--- config.mk ---
export PLATFORM = asap7
export DESIGN_NAME = tx_packet_controller
export DESIGN_NICKNAME = d
export VERILOG_FILES = /design/src/rtl/tx_packet_controller.sv
export SDC_FILE = /design/constraint.sdc
export NUM_CORES = 1
export LEC_CHECK = 0
export ABC_AREA = 1
export BUFFER_PORTS_ARGS = -buffer_cell BUFx2_ASAP7_75t_R
export CORE_ASPECT_RATIO = 0.6
export CORE_MARGIN = 1
export CORE_UTILIZATION = 63
export CORNER = WC
export DETAILED_ROUTE_END_ITERATION = 8
export GPL_ROUTABILITY_DRIVEN = 0
export PLACE_DENSITY = 0.95
export SYNTH_ARGS = -nofsm -noshare
export SYNTH_HDL_FRONTEND = slang
export SYNTH_SLANG_ARGS = --single-unit
export TNS_END_PERCENT = 10
--- constraint.sdc ---
# times in ps, capacitances in fF
create_clock -name clk -period 720 [get_ports clk]
set_input_delay 144 -clock clk [delete_from_list [all_inputs] [get_ports clk]]
set_output_delay 144 -clock clk [all_outputs]
set_load 5 [all_outputs]
--- src/rtl/tx_packet_controller.sv ---
// Serial packet transmitter: SYNC, PID, FIFO payload and inverted CRC16, sent LSB first
// one bit per downstream bit_ready strobe, closed by a two-strobe EOP.
module tx_packet_controller (
  input  logic        clk,
  input  logic        n_rst,
  input  logic        tx_start,
  input  logic [3:0]  pid,
  input  logic [6:0]  byte_count,
  input  logic [7:0]  fifo_data,
  input  logic        fifo_empty,
  output logic        fifo_read,
  input  logic        bit_ready,
  input  logic [15:0] crc_bytes,
  output logic        crc_reset,
  output logic        crc_new_bit,
  output logic        crc_bit,
  output logic        tx_bit,
  output logic        tx_valid,
  output logic        tx_eop,
  output logic        busy,
  output logic        done,
  output logic        error
);

  typedef enum logic [3:0] {
    IDLE, SYNC, PID, LOAD, DATA, CRC_WAIT, CRC, EOP, DONE
  } state_t;

  state_t      state_q;
  logic [3:0]  pid_q;
  logic [6:0]  bytes_q;
  logic [3:0]  bitcnt_q;
  logic [15:0] sh_q;
  logic        is_data;

  assign is_data = (pid_q == 4'b0011) || (pid_q == 4'b1011);

  always_ff @(posedge clk) begin
    if (!n_rst) begin
      state_q  <= IDLE;
      pid_q    <= '0;
      bytes_q  <= '0;
      bitcnt_q <= '0;
      sh_q     <= '0;
    end else begin
      case (state_q)
        IDLE: if (tx_start) begin
          pid_q    <= pid;
          bytes_q  <= (byte_count > 7'd64) ? 7'd64 : byte_count;
          sh_q     <= 16'h0080;
          bitcnt_q <= '0;
          state_q  <= SYNC;
        end
        SYNC: if (bit_ready) begin
          if (bitcnt_q == 4'd7) begin
            sh_q     <= {8'h00, ~pid_q, pid_q};
            bitcnt_q <= '0;
            state_q  <= PID;
          end else begin
            sh_q     <= {1'b0, sh_q[15:1]};
            bitcnt_q <= bitcnt_q + 4'd1;
          end
        end
        PID: if (bit_ready) begin
          sh_q <= {1'b0, sh_q[15:1]};
          if (bitcnt_q == 4'd7) begin
            bitcnt_q <= '0;
            if (!is_data)            state_q <= EOP;
            else if (bytes_q != '0)  state_q <= LOAD;
            else                     state_q <= CRC_WAIT;
          end else begin
            bitcnt_q <= bitcnt_q + 4'd1;
          end
        end
        LOAD: begin
          bitcnt_q <= '0;
          if (!fifo_empty) begin
            sh_q    <= {8'h00, fifo_data};
            bytes_q <= bytes_q - 7'd1;
            state_q <= DATA;
          end else begin
            state_q <= EOP;
          end
        end
        DATA: if (bit_ready) begin
          sh_q <= {1'b0, sh_q[15:1]};
          if (bitcnt_q == 4'd7) begin
            bitcnt_q <= '0;
            state_q  <= (bytes_q != '0) ? LOAD : CRC_WAIT;
          end else begin
            bitcnt_q <= bitcnt_q + 4'd1;
          end
        end
        CRC_WAIT: begin
          sh_q     <= ~crc_bytes;
          bitcnt_q <= '0;
          state_q  <= CRC;
        end
        CRC: if (bit_ready) begin
          sh_q <= {1'b0, sh_q[15:1]};
          if (bitcnt_q == 4'd15) begin
            bitcnt_q <= '0;
            state_q  <= EOP;
          end else begin
            bitcnt_q <= bitcnt_q + 4'd1;
          end
        end
        EOP: if (bit_ready) begin
          if (bitcnt_q == 4'd1) begin
            bitcnt_q <= '0;
            state_q  <= DONE;
          end else begin
            bitcnt_q <= bitcnt_q + 4'd1;
          end
        end
        DONE:    state_q <= IDLE;
        default: state_q <= IDLE;
      endcase
    end
  end

  // Strobes are gated by n_rst so a reset cycle never pops, clears or pulses anything.
  always_comb begin
    tx_valid    = (state_q != IDLE) && (state_q != DONE);
    busy        = tx_valid;
    tx_eop      = (state_q == EOP);
    done        = n_rst && (state_q == DONE);
    tx_bit      = (tx_valid && !tx_eop) ? sh_q[0] : 1'b1;
    crc_reset   = n_rst && (state_q == IDLE) && tx_start;
    fifo_read   = n_rst && (state_q == LOAD) && !fifo_empty;
    error       = n_rst && (state_q == LOAD) && fifo_empty;
    crc_new_bit = n_rst && (state_q == DATA) && bit_ready;
    crc_bit     = crc_new_bit & sh_q[0];
  end

endmodule

--- asap7_excerpts/config.mk ---
# Excerpt of asap7/config.mk
# The design's config.mk overrides what is set with ?=.
export DONT_USE_CELLS          = *x1p*_ASAP7* *xp*_ASAP7*
export DONT_USE_CELLS          += SDF* ICG*
export IO_PLACER_H             ?= M4
export IO_PLACER_V             ?= M5
export MIN_ROUTING_LAYER       ?= M2
export MIN_CLK_ROUTING_LAYER   ?= M4
export MAX_ROUTING_LAYER       ?= M7
--- asap7_excerpts/tech.lef ---
# Excerpt of asap7/lef/asap7_tech_1x_201209.lef
LAYER M2
  TYPE ROUTING ;
  DIRECTION HORIZONTAL ;
  WIDTH 0.018 ;
  PITCH 0.045 0.036 ;
END M2
LAYER M3
  TYPE ROUTING ;
  DIRECTION VERTICAL ;
  PITCH 0.036 ;
  WIDTH 0.018 ;
END M3
LAYER M4
  TYPE ROUTING ;
  DIRECTION HORIZONTAL ;
  PITCH 0.048 ;
  WIDTH 0.024 ;
END M4
LAYER M5
  TYPE ROUTING ;
  DIRECTION VERTICAL ;
  PITCH 0.048 ;
  WIDTH 0.024 ;
END M5
LAYER M6
  TYPE ROUTING ;
  DIRECTION HORIZONTAL ;
  PITCH 0.064 ;
  WIDTH 0.032 ;
END M6
LAYER M7
  TYPE ROUTING ;
  DIRECTION VERTICAL ;
  PITCH 0.064 ;
  WIDTH 0.032 ;
  TYPE ROUTING ;
  DIRECTION VERTICAL ;
END M7
# Excerpt of asap7/lef/asap7sc7p5t_28_R_1x_220121a.lef
SITE asap7sc7p5t
  CLASS CORE ;
  SIZE 0.054 BY 0.270 ;
END asap7sc7p5t
--- asap7_excerpts/setRC.tcl ---
# Excerpt of asap7/setRC.tcl
# Resistance in kohm and capacitance in fF, per um of wire. Final timing uses extracted values instead.
set_layer_rc -layer M2 -resistance 4.62311E-02 -capacitance 1.84542E-01
set_layer_rc -layer M3 -resistance 3.63251E-02 -capacitance 1.53955E-01
set_layer_rc -layer M4 -resistance 2.03083E-02 -capacitance 1.89434E-01
set_layer_rc -layer M5 -resistance 1.93005E-02 -capacitance 1.71593E-01
set_layer_rc -layer M6 -resistance 1.18619E-02 -capacitance 1.76146E-01
set_layer_rc -layer M7 -resistance 1.25311E-02 -capacitance 1.47030E-01
set_wire_rc -signal -resistance 3.23151E-02 -capacitance 1.73323E-01
set_wire_rc -clock -resistance 5.13971E-02 -capacitance 1.44549E-01
--- asap7_excerpts/cells.lib ---
/* Excerpt of the cell library that the flow read, with its values unchanged. Cells: for some kinds
   of gate, the type with the most instances after synthesis (run 1). It also covers part of the
   worst setup path after layout (run 1). Some of that path's arcs have their delay table, with only
   the index points near the path's slews and loads. The other tables are samples, cut to their
   first index points. All files have the units and conditions of the first. Everything else is left
   out. */
/* asap7/lib/NLDM/asap7sc7p5t_AO_RVT_SS_nldm_211120.lib.gz */
library (asap7sc7p5t_AO_RVT_SS_nldm_211120) {
  delay_model : table_lookup;
  capacitive_load_unit (1,ff);
  leakage_power_unit : "1pW";
  time_unit : "1ps";
  voltage_unit : "1V";
  nom_temperature : 100;
  nom_voltage : 0.63;
  operating_conditions (PVT_0P63V_100C) {
    process : 1;
    temperature : 100;
    voltage : 0.63;
  }
  cell (AOI21x1_ASAP7_75t_R) {
    area : 0.11664;
    leakage_power () {
      value : 1808.77;
    }
    pin (Y) {
      direction : output;
      function : "(!A1 * !B) + (!A2 * !B)";
    }
    pin (A1) {
      direction : input;
      capacitance : 1.02945;
      rise_capacitance : 1.02081;
      fall_capacitance : 1.02945;
    }
    pin (A2) {
      direction : input;
      capacitance : 0.885352;
      rise_capacitance : 0.885352;
      fall_capacitance : 0.883103;
    }
    pin (B) {
      direction : input;
      capacitance : 1.06635;
      rise_capacitance : 1.06635;
      fall_capacitance : 1.06424;
    }
  }
}
/* asap7/lib/NLDM/asap7sc7p5t_INVBUF_RVT_SS_nldm_220122.lib.gz */
library (asap7sc7p5t_INVBUF_RVT_SS_nldm_211120) {
  lu_table_template (delay_template_7x7_x1) {
    variable_1 : input_net_transition;
    variable_2 : total_output_net_capacitance;
  }
  cell (BUFx2_ASAP7_75t_R) {
    area : 0.0729;
    pin (Y) {
      direction : output;
      function : "A";
      timing () {
        related_pin : "A";
        timing_sense : positive_unate;
        timing_type : combinational;
        cell_rise (delay_template_7x7_x1) {
          index_1 ("10, 20, 40, 80");
          index_2 ("1.44, 2.88, 5.76");
          values ( \
            "26.3042, 31.6256, 41.1868", \
            "29.897, 35.1704, 44.8399", \
            "36.702, 41.9959, 51.6744", \
            "46.8935, 52.3365, 62.1418" \
          );
        }
      }
    }
    pin (A) {
      direction : input;
      capacitance : 0.5065;
      rise_capacitance : 0.5065;
      fall_capacitance : 0.506375;
    }
  }
  cell (INVx1_ASAP7_75t_R) {
    area : 0.04374;
    leakage_power () {
      value : 707.158;
    }
    pin (Y) {
      direction : output;
      function : "!A";
    }
    pin (A) {
      direction : input;
      capacitance : 0.578766;
      rise_capacitance : 0.578766;
      fall_capacitance : 0.578112;
    }
  }
  cell (INVx5_ASAP7_75t_R) {
    area : 0.10206;
    pin (Y) {
      direction : output;
      function : "!A";
      timing () {
        related_pin : "A";
        timing_sense : negative_unate;
        timing_type : combinational;
        cell_rise (delay_template_7x7_x1) {
          index_1 ("20, 40, 80");
          index_2 ("2.88, 5.76, 11.52");
          values ( \
            "13.4587, 17.7258, 25.2157", \
            "17.801, 23.7823, 32.7771", \
            "23.2695, 31.507, 44.2359" \
          );
        }
      }
    }
    pin (A) {
      direction : input;
      capacitance : 2.69779;
      rise_capacitance : 2.69779;
      fall_capacitance : 2.69494;
    }
  }
}
/* asap7/lib/NLDM/asap7sc7p5t_OA_RVT_SS_nldm_211120.lib.gz */
library (asap7sc7p5t_OA_RVT_SS_nldm_211120) {
  power_lut_template (power_template_7x7_x1) {
    variable_1 : input_transition_time;
    variable_2 : total_output_net_capacitance;
  }
  cell (OAI21x1_ASAP7_75t_R) {
    area : 0.11664;
    leakage_power () {
      value : 1909.21;
    }
    pin (Y) {
      direction : output;
      function : "(!A1 * !A2) + (!B)";
      internal_power () {
        related_pin : "B";
        when : "(!A1 * A2)";
        rise_power (power_template_7x7_x1) {
          index_1 ("5, 10, 20");
          index_2 ("0.72, 1.44, 2.88");
          values ( \
            "0.260313, 0.26357, 0.266428", \
            "0.255686, 0.258936, 0.263544", \
            "0.249446, 0.253824, 0.256895" \
          );
        }
      }
    }
    pin (A1) {
      direction : input;
      capacitance : 1.02824;
      rise_capacitance : 1.02824;
      fall_capacitance : 1.01848;
    }
    pin (A2) {
      direction : input;
      capacitance : 0.874367;
      rise_capacitance : 0.874367;
      fall_capacitance : 0.872499;
    }
    pin (B) {
      direction : input;
      capacitance : 1.16756;
      rise_capacitance : 1.16664;
      fall_capacitance : 1.16756;
    }
  }
}
/* asap7/lib/NLDM/asap7sc7p5t_SEQ_RVT_SS_nldm_220123.lib */
library (asap7sc7p5t_SEQ_RVT_SS_nldm_220123) {
  lu_table_template (delay_template_7x7) {
    variable_1 : input_net_transition;
    variable_2 : total_output_net_capacitance;
  }
  cell (DFFHQNx1_ASAP7_75t_R) {
    area : 0.2916;
    pin (QN) {
      direction : output;
      function : "IQN";
      timing () {
        related_pin : "CLK";
        timing_sense : non_unate;
        timing_type : rising_edge;
        cell_rise (delay_template_7x7) {
          index_1 ("10, 20, 40, 80");
          index_2 ("5.76, 11.52, 23.04");
          values ( \
            "111.962, 149.964, 223.905", \
            "115.641, 153.635, 227.579", \
            "122.435, 160.434, 234.392", \
            "132.8, 170.79, 244.732" \
          );
        }
      }
    }
    pin (CLK) {
      direction : input;
      capacitance : 0.446638;
      rise_capacitance : 0.446567;
      fall_capacitance : 0.446638;
    }
    pin (D) {
      direction : input;
      capacitance : 0.524726;
      rise_capacitance : 0.524726;
      fall_capacitance : 0.518657;
    }
    ff (IQN,IQNN) {
      clocked_on : "CLK";
      next_state : "!D";
    }
  }
}
/* asap7/lib/NLDM/asap7sc7p5t_SIMPLE_RVT_SS_nldm_211120.lib.gz */
library (asap7sc7p5t_SIMPLE_RVT_SS_nldm_211120) {
  lu_table_template (delay_template_7x7_x1) {
    variable_1 : input_net_transition;
    variable_2 : total_output_net_capacitance;
  }
  cell (AND3x1_ASAP7_75t_R) {
    area : 0.08748;
    pin (Y) {
      direction : output;
      function : "(A * B * C)";
      timing () {
        related_pin : "A";
        timing_sense : positive_unate;
        timing_type : combinational;
        cell_rise (delay_template_7x7_x1) {
          index_1 ("80, 160");
          index_2 ("0.72, 1.44");
          values ( \
            "51.2541, 57.2655", \
            "64.2065, 70.3738" \
          );
        }
      }
    }
    pin (A) {
      direction : input;
      capacitance : 0.548668;
      rise_capacitance : 0.547046;
      fall_capacitance : 0.548668;
    }
    pin (B) {
      direction : input;
      capacitance : 0.511133;
      rise_capacitance : 0.511133;
      fall_capacitance : 0.501984;
    }
    pin (C) {
      direction : input;
      capacitance : 0.510343;
      rise_capacitance : 0.510343;
      fall_capacitance : 0.499426;
    }
  }
  cell (NAND2x1_ASAP7_75t_R) {
    area : 0.08748;
    leakage_power () {
      value : 1019.9;
    }
    pin (Y) {
      direction : output;
      function : "(!A) + (!B)";
      timing () {
        related_pin : "B";
        timing_sense : negative_unate;
        timing_type : combinational;
        cell_fall (delay_template_7x7_x1) {
          index_1 ("20, 40, 80");
          index_2 ("0.72, 1.44");
          values ( \
            "13.6523, 17.3212", \
            "17.6222, 22.6604", \
            "22.5577, 29.4689" \
          );
        }
      }
    }
    pin (A) {
      direction : input;
      capacitance : 0.924899;
      rise_capacitance : 0.924899;
      fall_capacitance : 0.89242;
    }
    pin (B) {
      direction : input;
      capacitance : 0.924444;
      rise_capacitance : 0.924352;
      fall_capacitance : 0.924444;
    }
  }
  cell (NAND2x2_ASAP7_75t_R) {
    area : 0.1458;
    pin (Y) {
      direction : output;
      function : "(!A) + (!B)";
      timing () {
        related_pin : "B";
        timing_sense : negative_unate;
        timing_type : combinational;
        cell_fall (delay_template_7x7_x1) {
          index_1 ("80, 160");
          index_2 ("5.76, 11.52");
          values ( \
            "40.5806, 56.8389", \
            "53.3869, 76.0284" \
          );
        }
      }
    }
    pin (A) {
      direction : input;
      capacitance : 1.79122;
      rise_capacitance : 1.79122;
      fall_capacitance : 1.73033;
    }
    pin (B) {
      direction : input;
      capacitance : 1.91095;
      rise_capacitance : 1.91095;
      fall_capacitance : 1.90864;
    }
  }
  cell (NOR2x1_ASAP7_75t_R) {
    area : 0.08748;
    leakage_power () {
      value : 1352.53;
    }
    pin (Y) {
      direction : output;
      function : "(!A * !B)";
    }
    pin (A) {
      direction : input;
      capacitance : 0.940205;
      rise_capacitance : 0.913092;
      fall_capacitance : 0.940205;
    }
    pin (B) {
      direction : input;
      capacitance : 0.955654;
      rise_capacitance : 0.955654;
      fall_capacitance : 0.953931;
    }
  }
}
==> Cells and area after synthesis (run 1), for the excerpt's cell types <==
{ "synth_cell_usage": {"columns": ["lib_cell", "count", "total_area_um2"], "rows": [
  ["INVx1", 49, 2.143],
  ["OAI21x1", 47, 5.482],
  ["NAND2x1", 45, 3.937],
  ["NOR2x1", 42, 3.674],
  ["AOI21x1", 36, 4.199],
  ["DFFHQNx1", 35, 10.206],
  ["AND3x1", 11, 0.962],
  ["NAND2x2", 10, 1.458],
  ["BUFx2", 9, 0.656],
  ["INVx5", 1, 0.102],
  ["types not in the excerpt (19)", 90, 11.197],
  ["total", 375, 44.017]
]} }

==> Worst setup path after layout (run 1), arc by arc <==
Loads are pin plus wire capacitance. Wire resistance can move a delay away from a plain table lookup.
{ "layout_path_start": {"path_type": "reg2out", "launch_clk_at_ps": 79.5} }
{ "layout_arcs": {"columns": ["lib_cell", "pins", "edges", "input_wire_delay_ps", "in_slew_ps", "fanout", "load_fF", "cell_delay_ps"], "rows": [
  ["DFFHQNx1", "CLK -> QN", "rise -> rise", 0.0, 31.8, 4, 6.16, 121.8],
  ["NAND2x2", "B -> Y", "rise -> fall", 0.9, 105.6, 7, 10.27, 57.5],
  ["INVx5", "A -> Y", "fall -> rise", 3.0, 78.9, 6, 7.97, 35.8],
  ["NAND2x1", "B -> Y", "rise -> fall", 0.8, 45.7, 2, 1.26, 22.3],
  ["INVx1", "A -> Y", "fall -> rise", 0.1, 27.2, 9, 9.08, 70.9],
  ["AND3x1", "A -> Y", "rise -> rise", 0.5, 139.6, 1, 0.64, 60.2],
  ["BUFx2", "A -> Y", "rise -> rise", 0.1, 22.2, 1, 5.17, 43.3]
]} }
{ "layout_capture": {"t_arrival_ps": 497.1, "required_time_ps": 576.0, "path_slack_ps": 78.9} }

==> flow_results.org, run 1 <==
** STA
- For the finished layout, the period the worst path requires is approximately 640 ps.
- Clock skew on the completed layout was measured at 4.56 ps.
- Setup repair after global routing left no endpoint under its margin.
- Final total negative setup slack :: 0 ps
- Of the available clock period, the critical path in the final layout requires 89.0%.
- Derived from the worst setup path, the maximum achievable clock frequency is 1.56 GHz.
- Slew Viols, Final :: 0
- Total of endpoints with negative setup slack in the final report :: 0
- The number of hold violations in the final report came to 0.
- Worst Setup Slack, final :: 78.9 ps
- Headroom to the max-slew limit came out at 47.1%.
- Worst-Margin Slew :: 169 ps

** Clock tree
- The number of gates resized after CTS was 0.
- The H-tree was split into 2 levels.
- Once the clock tree was built, the setup fixing pass inserted 0 buffers.
- The tree is rooted in a BUFx4_ASAP7_75t_R.
- Sink Count :: 35
- Clock buffers created by TritonCTS :: 5
- Clock-pin slew was measured on the worst setup and hold paths at between 30 and 40 ps.
- Clock tree from TritonCTS :: done
- The clock passes through at most 2 buffers.
- The clock reaches the later pin of the worst-skew pair after 80 ps.
- Post-cts hold buffer count :: 0

** Yosys
- For this run, the number of Yosys warnings is 1.
- A synthesized cell averages around 0.12 µm².
- Summing the areas of all and, or, nand and nor instances in the mapped netlist gives 38.4% of the synthesized area.
- Proportion of register bits with asynchronous set or reset after synthesis :: 0%
- In the synthesized netlist the dominant register cell turns out to be DFFHQNx1_ASAP7_75t_R.
- Of all cell types, the one taking the most synthesized area is DFFHQNx1_ASAP7_75t_R.
- The netlist uses 29 different library cells.
- The number of nets in the synthesized netlist is 415.
- Cell count after synthesis :: 375
- Compound-gate portion of the synthesized area :: a little over a quarter
- Seq cells post-synth :: 35
- Synth top area share :: 23.2%
- Summed instance area of the synthesized netlist :: 44.0 µm²
- After synthesis, the largest family of logic cells by area is simple AND/OR/NAND/NOR gates.
- Post-synthesis adder-cell area fraction :: 0%
- Area contributors post-synth :: DFFHQNx1_ASAP7_75t_R (23%), OAI21x1_ASAP7_75t_R (12%), AOI21x1_ASAP7_75t_R (9.5%)
- Sequential elements use 23.2% of the synthesized area.
- Xor and xnor fraction of the mapped netlist area :: 1.09%

** Worst setup path
- WP data required :: 576 ps
- Along the worst path, the maximum fanout reaches 9.
- Among cell families on the critical path, the largest total delay comes from buffers and inverters.
- Crit path buffers/inverters :: 3
- The largest single stage delay on the critical path is 122 ps.
- CP arrival :: approximately 500 ps
- Critical Path, Cell by Cell :: NAND2x2 -> INVx5 -> NAND2x1 -> INVx1 -> AND3x1 -> BUFx2
- Stages on worst setup path :: 6
- The worst setup path is launched from a flop.
- Type of element capturing the critical path :: primary output
- R2r worst-path depth :: 9
- Slowest library cell on the worst path :: DFFHQNx1_ASAP7_75t_R
- The worst setup path is of the flop to primary output kind.

** Floorplanning
- Floorplan core area :: approximately 67 µm²
- Die height :: 8.48 µm
- The floorplan step defined a die boundary enclosing 108 µm².
- The initialized floorplan defines 23 standard-cell rows.
- The floorplan step set the die width to ~13 µm.
- Once the floorplan was initialized, standard cells occupied between 60% and 70% of the core.
- 50 I/O pins were placed.

** Routing
- Routed vias :: 3180
- Antenna Violating Nets Remaining :: 0
- After detailed routing, the number of vias per cell comes to ~6.8.
- # DRC :: 0
- The routed design has 833 µm of wire.
- The pre-antenna-repair detailed-routing pass consisted of 4 iterations.
- Dividing the detail-routed wire length by the instance count gives 1.78 µm.
- The detailed router finished its first iteration with 30 violations.

** Run status
- Run status :: finished clean

** Flow run
- Max-cap violations in this run came to 0.

** GRT
- Via count of the first global-routing pass :: 2983
- Overflow left after global routing :: 0
- The first global-routing pass estimated 1.38 mm of wire.
- Largest net degree at the start of global routing :: 18
- Global routing consumed, over all layers together, roughly 10% of the routing resources.

** Placement
- After detailed placement, the design holds a cell count of 459.
- HPWL Detailed :: about 700 µm
- Prior to clock tree synthesis, the placed netlist has a worst setup slack of 141 ps.
- Port buffering added around 50 buffers.

** Finish
- Antenna diodes :: 0
- Cells with a size suffix above 1 make up 28.0% of the layout.
- For this run, the number of standard cells in the final layout without fillers is between 400 and 500.
- Commonest non-fill, non-tap cells in the layout :: BUFx2_ASAP7_75t_R (54), INVx1_ASAP7_75t_R (49), OAI21x1_ASAP7_75t_R (47), NAND2x1_ASAP7_75t_R (45), NOR2x1_ASAP7_75t_R (42)
- Fill cell total of the finished layout :: 350
- Fin nets :: 460
- From synthesis to final layout, the design area changed by 10.1%.
- Leaving out fill and tap cells, the most frequent cell in the layout is BUFx2_ASAP7_75t_R.

** Power and ir drop
- Power per unit of standard cell area :: 7070 nW/µm²
- Across the VDD grid, the largest voltage drop is 6030 µV.
- Leakage component of the power :: 563 nW

** Min path
- WHS Path Cells :: 3
- Type of the worst min-delay path :: input port to flop
## where the power goes
group | switching (mW) | total, mW | internal, mW
sequential | 0.0174 | 0.0913 | 0.0738
combinational | 0.146 | 0.221 | 0.0746
clock | 0.0154 | 0.0302 | 0.0148
## final timing paths
kind                      start          to  slack (ps)
setup / recovery     state_q[3]   fifo_read          79
hold / removal    crc_bytes[15]    sh_q[15]         100
setup reg to reg     state_q[0]     sh_q[6]         133
hold reg to reg      bytes_q[3]  bytes_q[3]         104
## metrics by stage
| stage | hold WS (ps) | power [mW] | util, % | area (µm²) |
|---|---|---|---|---|
| floorplan | 93.9 | 0.301 | - | 44.0 |
| global placement | 100 | 0.310 | 71.4 | 47.6 |
| detailed placement | 101 | 0.314 | 71.4 | 47.6 |
| CTS | 98.9 | 0.342 | 72.6 | 48.4 |
| global route | 97.3 | 0.355 | 72.6 | 48.4 |
| finish | 100 | 0.342 | 72.6 | 48.4 |
## synthesized netlist by cell type (2+ instances only)
library cell           n
INVx2_ASAP7_75t_R      4
AOI21x1_ASAP7_75t_R   36
AND3x1_ASAP7_75t_R    11
BUFx2_ASAP7_75t_R      9
NOR2x1_ASAP7_75t_R    42
NOR3x1_ASAP7_75t_R     2
AND2x2_ASAP7_75t_R     5
NOR2x2_ASAP7_75t_R    24
OAI22x1_ASAP7_75t_R    7
NAND3x1_ASAP7_75t_R    6
OA211x2_ASAP7_75t_R    4
OR3x1_ASAP7_75t_R     14
BUFx6f_ASAP7_75t_R     4
XOR2x2_ASAP7_75t_R     2
OAI21x1_ASAP7_75t_R   47
NAND2x2_ASAP7_75t_R   10
INVx1_ASAP7_75t_R     49
AO21x1_ASAP7_75t_R     9
NAND2x1_ASAP7_75t_R   45
INVx4_ASAP7_75t_R      2
DFFHQNx1_ASAP7_75t_R  35
## sequential cells by signal, summed over array words and instances (netlist names)
register	count
bytes_q	7
bitcnt_q	4
state_q	4
sh_q	16
pid_q	4
## cell families (layout without fill, tap and decap cells)
kind of cell,count (synthesis),in the layout
AOI/OAI and AO/OA,104,104
xor gates and xnor gates,3,3
and+or+nand+nor,161,161
buffers and inverters,72,118
DFF,35,35
## worst min-delay path, delay by kind of cell
kind            cells  cell delay (ps)
simple gates        1               24
buf+inv             1               19
compound gates      1               15
## metal layers
layer	global-route usage, %	wire length [µm]	vias up
M7	0	0	-
M6	0	0	0
M5	2.95	27	0
M4	3.91	104	24
M3	17.4	350	195
M2	24.9	351	1670
M1	-	-	1291
## area by class of cell
class | instances | area, µm² | area share [%]
multi-input combinational | 268 | 29.5 | 60.9
sequential | 35 | 10.2 | 21.1
timing repair buffer | 53 | 3.86 | 7.97
inverter | 57 | 2.73 | 5.63
tap | 46 | 1.34 | 2.77
clock buffer | 8 | 0.816 | 1.69
Power figures use the tool's default switching activity.
==> inputs of run 2 (changes only) <==
- CORE_MARGIN: 1 -> 0.75
==> flow_results.org, run 2 (synthesis results as in run 1) <==
** Power and ir drop
- Switching part of the total :: 52.0%
- Worst vdd ir :: 5300 µV
- Clock network fraction of total power :: 9.3%
- For this design the ratio of total power to cell area is approximately 7100 nW/µm².
- Register share of total power :: 26.4%
- The analysis attributes to cell leakage a power of approximately 560 nW.
- Internal power comes to roughly 160 µW.
- Switching power :: between 150 and 200 µW
- Per report_power, the combinational group accounts for 64.3% of the total.

** STA
- Max-slew headroom at the worst pin :: between 40% and 50%
- After routing, the total negative slack on setup checks comes to 0 ps.
- Period utilization :: between 80% and 90%
- Setup violations remaining at the end of the flow were counted as 0.
- Maximum clock rate :: around 1.6 GHz
- Across the routed clock network, the largest skew measured is 4.36 ps.
- Slew Viols, Final :: 0
- Hold violation count in the final report :: 0
- After layout, the minimum clock period comes to ~640 ps.
- For the pin with the worst max-slew slack, the measured transition is 170 ps.
- Setup repair after global routing left no endpoint under its margin.

** GRT
- Largest net degree at the start of global routing :: 18
- For this run, the total global-route usage over all layers was measured as 11.5%.
- Global-route wire length before repair :: 1.41 mm
- The number of global-route vias before repair is 3054.
- Overflow left after global routing :: 0

** Routing
- The routed layout has 3235 vias.
- Detail-routed net length per standard cell :: between 1.5 and 2 µm
- Antenna Violating Nets Remaining :: 0
- In the routed layout, each cell is associated on average with a via count of 6.93.
- In the routed design, unresolved DRC markers number 0.
- Violation count after the first detailed-routing iteration :: 36
- The routed design has 849 µm of wire.
- The first detailed-routing pass ran for 4 iterations.

** Finish
- Max FFs per register :: 16
- Relative to the synthesized area, the layout overhead comes to 10.2%.
- 0 antenna diodes ended up in the layout.
- Once layout is complete, the cells apart from fillers number around 470.
- Most common cell after layout, fill and taps aside :: BUFx2_ASAP7_75t_R
- The top cell types in the final layout, fill and taps aside, are BUFx2_ASAP7_75t_R (55), INVx1_ASAP7_75t_R (49), OAI21x1_ASAP7_75t_R (47), NAND2x1_ASAP7_75t_R (45), NOR2x1_ASAP7_75t_R (42).
- Ranked by flip-flop count, first place goes to sh_q.
- Proportion of layout cells with a drive suffix above 1 :: 28.0%
- The largest registers in the layout are sh_q: 16 flops, bytes_q: 7 flops.
- After the last flow step, the layout net total stands at 460.

** Worst setup path
- Data on the critical path arrives at its endpoint at 500 ps.
- The largest single stage delay on the critical path is ~120 ps.
- The endpoint identified for the worst register-to-register timing path is sh_q[0].
- Along the worst path, the maximum fanout reaches 9.
- Slowest library cell on the worst path :: DFFHQNx1_ASAP7_75t_R
- Type of element capturing the critical path :: primary output
- Cell family with most CP delay :: buffers and inverters
- For the worst setup path, the data required time is 576 ps.
- Crit start category :: flop
- Critical Path, Cell by Cell :: NAND2x2 -> INVx5 -> NAND2x1 -> INVx1 -> AND3x1 -> BUFx2
- The worst register-to-register path begins at state_q[0].
- For flop-to-flop paths, the worst setup slack is 133 ps.
- R2r worst-path depth :: 9
- The setup path with the least slack is of type flop to primary output.
- The critical path contains buffers and inverters numbering 3 combined.

** Floorplanning
- Die area :: 98.0 µm²
- After floorplanning, the core was sized to cover 66.7 µm².
- For this design the top-level I/O count stands at 50.
- Die height :: 7.98 µm
- Chip width :: around 12 µm
- The floorplan has 23 rows.
- Starting utilization of the core area :: 66.0%

** Flow run
- Max-cap violations in this run came to 0.

** Clock tree
- The H-tree generated during clock tree synthesis spans 2 levels.
- Buffers from clock root to sink, at most :: 2
- In this run, post-CTS hold repair placed 0 buffers.
- Sink Count :: 35
- The tree is rooted in a BUFx4_ASAP7_75t_R.
- Post-cts gate resize count :: 0
- The number of setup buffers added after CTS is 0.
- Clock tree from TritonCTS :: done
- After clock tree synthesis, the clock-pin slew on the worst setup and hold paths is 34 ps.
- Clock latency at the later pin of the worst-skew pair :: 81 ps
- Clock buffers created by TritonCTS :: 5

** Min path
- Sink of the worst hold path :: sh_q[15]
- Hold Path Origin :: crc_bytes[15]
- WHS Path Cells :: 3
- Type of the worst min-delay path :: input port to flop

** Run status
- Run status :: finished clean

** Placement
- Once detailed placement completed, the half-perimeter wirelength came to 710 µm.
- Total of buffers placed on input and output ports :: 49
- Total placed cells including tap cells :: 459
-- run 2: how the worst max path moves through the flow --
stage                           from   endpoint  slack [ps]  cells past startpoint
after floorplan           state_q[2]    crc_bit         191                      5
after global placement    state_q[0]    sh_q[3]         157                      9
after detailed placement  state_q[0]    sh_q[2]         137                      9
after CTS                 state_q[3]  fifo_read          76                      6
after global routing      state_q[3]  fifo_read          57                      6
final                     state_q[3]  fifo_read          76                      6
-- run 2: power groups by stage --
| stage | logic, mW | registers, mW | clock network [mW] |
|---|---|---|---|
| final | 0.221 | 0.0910 | 0.0320 |
| after global routing | 0.232 | 0.0921 | 0.0335 |
| after CTS | 0.221 | 0.0909 | 0.0320 |
| after detailed placement | 0.221 | 0.0928 | 0 |
| after global placement | 0.217 | 0.0925 | 0 |
| after floorplan | 0.213 | 0.0875 | 0 |
-- run 2: layout make-up --
type,instances,area [µm²]
multi-input combinational,268,29.5
fill,357,18.2
inverter,57,2.73
timing repair buffer,53,3.86
sequential,35,10.2
clock buffer,8,0.860
tap,46,1.34
-- run 2: metal layers --
layer,global-route usage [%],wire [µm],part of all wire (%),vias to the layer above
M4,5.03,109,13,28
M5,1.97,24,2.8,0
M1,-,-,-,1291
M3,20.9,364,43,221
M2,27.9,350,41,1695
M6,0,0,0,0
M7,0,0,0,-
-- run 2: stage by stage --
step                      area (µm²)  hold slack [ps]  worst slack, ps  util [%]  power (mW)
after CTS                       48.5             97.7             76.4      72.7       0.344
after floorplan                 44.0             93.9              191         -       0.301
final                           48.5             97.7             75.9      72.7       0.344
after global placement          47.6             99.9              157      71.4       0.309
after detailed placement        47.6              103              137      71.4       0.314
after global routing            48.5             96.7             56.8      72.7       0.358
-- run 2: worst reg2reg max path, delay by kind of cell, from the launching register on --
family / cells / stage delay (ps)
simple gates: 4 / 222
buf+inv: 2 / 110
flops: 1 / 145
compound gates: 3 / 88
==> inputs of run 3 (changes only) <==
- CORE_UTILIZATION: 63 -> 53
- PLACE_DENSITY: 0.95 -> 0.89
- clock period: 720 -> 550 ps (I/O delays scaled with it)
==> flow_results.org, run 3 (synthesis results as in run 1) <==
** Routing
- In the routed design, unresolved DRC markers number 0.
- Drt pass-1 iters :: 4
- Violation count after the first detailed-routing iteration :: 53
- Antenna Violating Nets Remaining :: 0
- Total length of routed wires :: a little under 900 µm
- In the final routing, the length of wire on M2 measures 373 µm.
- In the detailed route, the total length drawn on M4 is ~130 µm.
- In the routed layout, each cell is associated on average with a via count of roughly 7.0.
- The routed layout has roughly 3400 vias.
- In this run the top signal layer used is M5.
- Detail-routed net length per standard cell :: roughly 1.8 µm
- Summed over all nets, wire length on M3 after detailed routing comes to 373 µm.

** Finish
- Of the cells placed in the final design, the portion with a size suffix greater than 1 is a little under a third.
- Final instance count without filler cells :: ~490
- The largest registers in the layout are sh_q: 16 flops, bytes_q: 7 flops.
- Relative to the synthesized area, the layout overhead comes to 13.2%.
- Register name with the most flops :: sh_q
- The layout has 380 filler cells.
- Leaving out fill and tap cells, the most frequent cell in the layout is BUFx2_ASAP7_75t_R.
- The register with the most flip-flops in the layout has 16 of them.
- Antenna diodes :: 0
- Commonest non-fill, non-tap cells in the layout :: BUFx2_ASAP7_75t_R (66), INVx1_ASAP7_75t_R (48), OAI21x1_ASAP7_75t_R (47), NAND2x1_ASAP7_75t_R (45), NOR2x1_ASAP7_75t_R (42)
- In the final design database the tool counted 475 nets.

** Placement
- Buffers placed on the I/O ports in this run total 49.
- HPWL Detailed :: 728 µm
- Total placed cells including tap cells :: 469

** STA
- Between clock sinks in the finished design, the worst skew comes to approximately 6.7 ps.
- Maximum clock rate :: approximately 1.8 GHz
- Unrepaired setup endpoints after global routing :: yes
- Measured against its own limit, the worst slew margin works out to 47.1%.
- Final Critical Period :: 548 ps
- After routing, the total negative slack on setup checks comes to 0 ps.
- Total of endpoints with negative setup slack in the final report :: 0
- After layout, the worst path uses 99.6% of the clock period.
- Slew Viols, Final :: 0
- Worst-Margin Slew :: 169 ps
- The number of hold violations in the final report came to 0.

** Worst setup path
- On the worst path, the slowest cell contributes a delay of between 100 and 150 ps.
- Type of element capturing the critical path :: primary output
- Slowest library cell on the worst path :: DFFHQNx2_ASAP7_75t_R
- Critical path peak fanout :: 7
- Crit Path Category :: flop to primary output
- Data on the critical path arrives at its endpoint at 438 ps.
- RR Startpoint :: state_q[2]
- At the worst endpoint, the required time is 440 ps.
- Crit start category :: flop
- Traced cell by cell, the critical path runs through NOR2x2 -> NAND2x1 -> INVx1 -> OR3x1 -> BUFx2.
- In this run the register-to-register setup slack is 22 ps.
- Tracing the worst setup path back leads to its startpoint at state_q[0].

** Power and ir drop
- Power per unit of standard cell area :: between 9000 and 10000 nW/µm²
- Across the VDD grid, the largest voltage drop is about 2500 µV.
- Leakage component of the power :: 592 nW

** Floorplanning
- Once the floorplan was initialized, standard cells occupied 55.6% of the core.
- The floorplan step defined a die boundary enclosing 114 µm².
- In this run the vertical extent of the chip is about 8.6 µm.
- The die is 13.3 µm wide.
- For this design the top-level I/O count stands at 50.
- The initialized floorplan defines 25 standard-cell rows.
- Floorplan core area :: 79.1 µm²

** GRT
- The first global-routing pass estimated 1.44 mm of wire.
- Overflow left after global routing :: 0
- Entering global routing, the biggest net connects 18 pins.
- Global routing consumed, over all layers together, around a tenth of the routing resources.
- The number of global-route vias before repair came to 3018.

** Min path
- Hold Path Origin :: crc_bytes[15]
- The worst hold path belongs to the class input port to flop.

** Clock tree
- The clock passes through at most 2 buffers.
- Sink Count :: 35
- Buffers inserted during clock tree synthesis total 5.
- Clock tree from TritonCTS :: done
- After clock tree synthesis, the clock-pin slew on the worst setup and hold paths is a little under 40 ps.
- The clock tree synthesis step divided the H-tree into 2 levels.
- Clock latency at the later pin of the worst-skew pair :: 83 ps
- Root buffer selected by CTS :: BUFx4_ASAP7_75t_R

** Flow run
- Number of violations of the max-capacitance limit :: 0

** Run status
- The flow ran to the end, and the final reports show no timing, DRC or antenna violations.
-- run 3: cell types whose count changed in the layout (fill, tap and decap cells not counted), sizes merged --
cell  previous run  this run
BUF             61        74
INV             57        59
-- run 3: final cells by class --
cell class              instances  area (µm²)  share of cell area [%]
repair buffers                 68        4.99                    10.0
flip-flops and latches         35        10.2                    20.5
clock buffers                   6       0.714                    1.43
well taps                      50        1.46                    2.93
clock inverters                 2       0.175                   0.351
inverters                      57        2.76                    5.53
multi-input cells             268        29.5                    59.2
-- run 3: path summary, 6_finish.rpt --
path	end	cells past startpoint
worst min register to register	sh_q[12]	3
worst max-delay path	tx_bit	5
worst min-delay path	sh_q[15]	3
worst max register to register	sh_q[13]	9
-- run 3: layer usage --
| layer | up-vias | global-route usage (%) |
|---|---|---|
| M3 | 236 | 15.8 |
| M2 | 1811 | 26.5 |
| M7 | - | 0 |
| M5 | 0 | 1.30 |
| M4 | 24 | 3.74 |
| M6 | 0 | 0 |
| M1 | 1321 | - |
-- run 3: critical path, delay by kind of cell (launching register included) --
family,cells,cell delay (ps)
AND/OR/NAND/NOR,3,154
flip-flops,1,123
buffers and inverters,2,78
-- run 3: where the power goes --
part | leakage (nW) | switching, mW | total, mW | internal (mW)
Combinational | 482 | 0.199 | 0.302 | 0.103
Clock | 15.3 | 0.0225 | 0.0429 | 0.0203
Sequential | 94.8 | 0.0201 | 0.117 | 0.0969
-- run 3: what timing repair did --
item                                    in CTS  in global routing
setup buffers                                2                  7
hold buffers                                 0                  0
endpoints found under the setup margin       3                 11
pin swaps                                    1                  1
endpoints found under the hold margin        0                  0
gates resized for setup                      3                  1
-- run 3: through the flow --
step                hold WS (ps)  utilization, %  cell area (µm²)  power (mW)  worst slack, ps
CTS                         62.5            62.3             49.3       0.456            -2.87
finish                      63.7            63.0             49.8       0.462             2.34
floorplan                   93.9               -             44.0       0.394             54.6
global placement            98.7            60.9             48.2       0.410             58.5
detailed placement          98.6            60.9             48.2       0.415             45.3
global route                60.4            63.0             49.8       0.480            -11.3
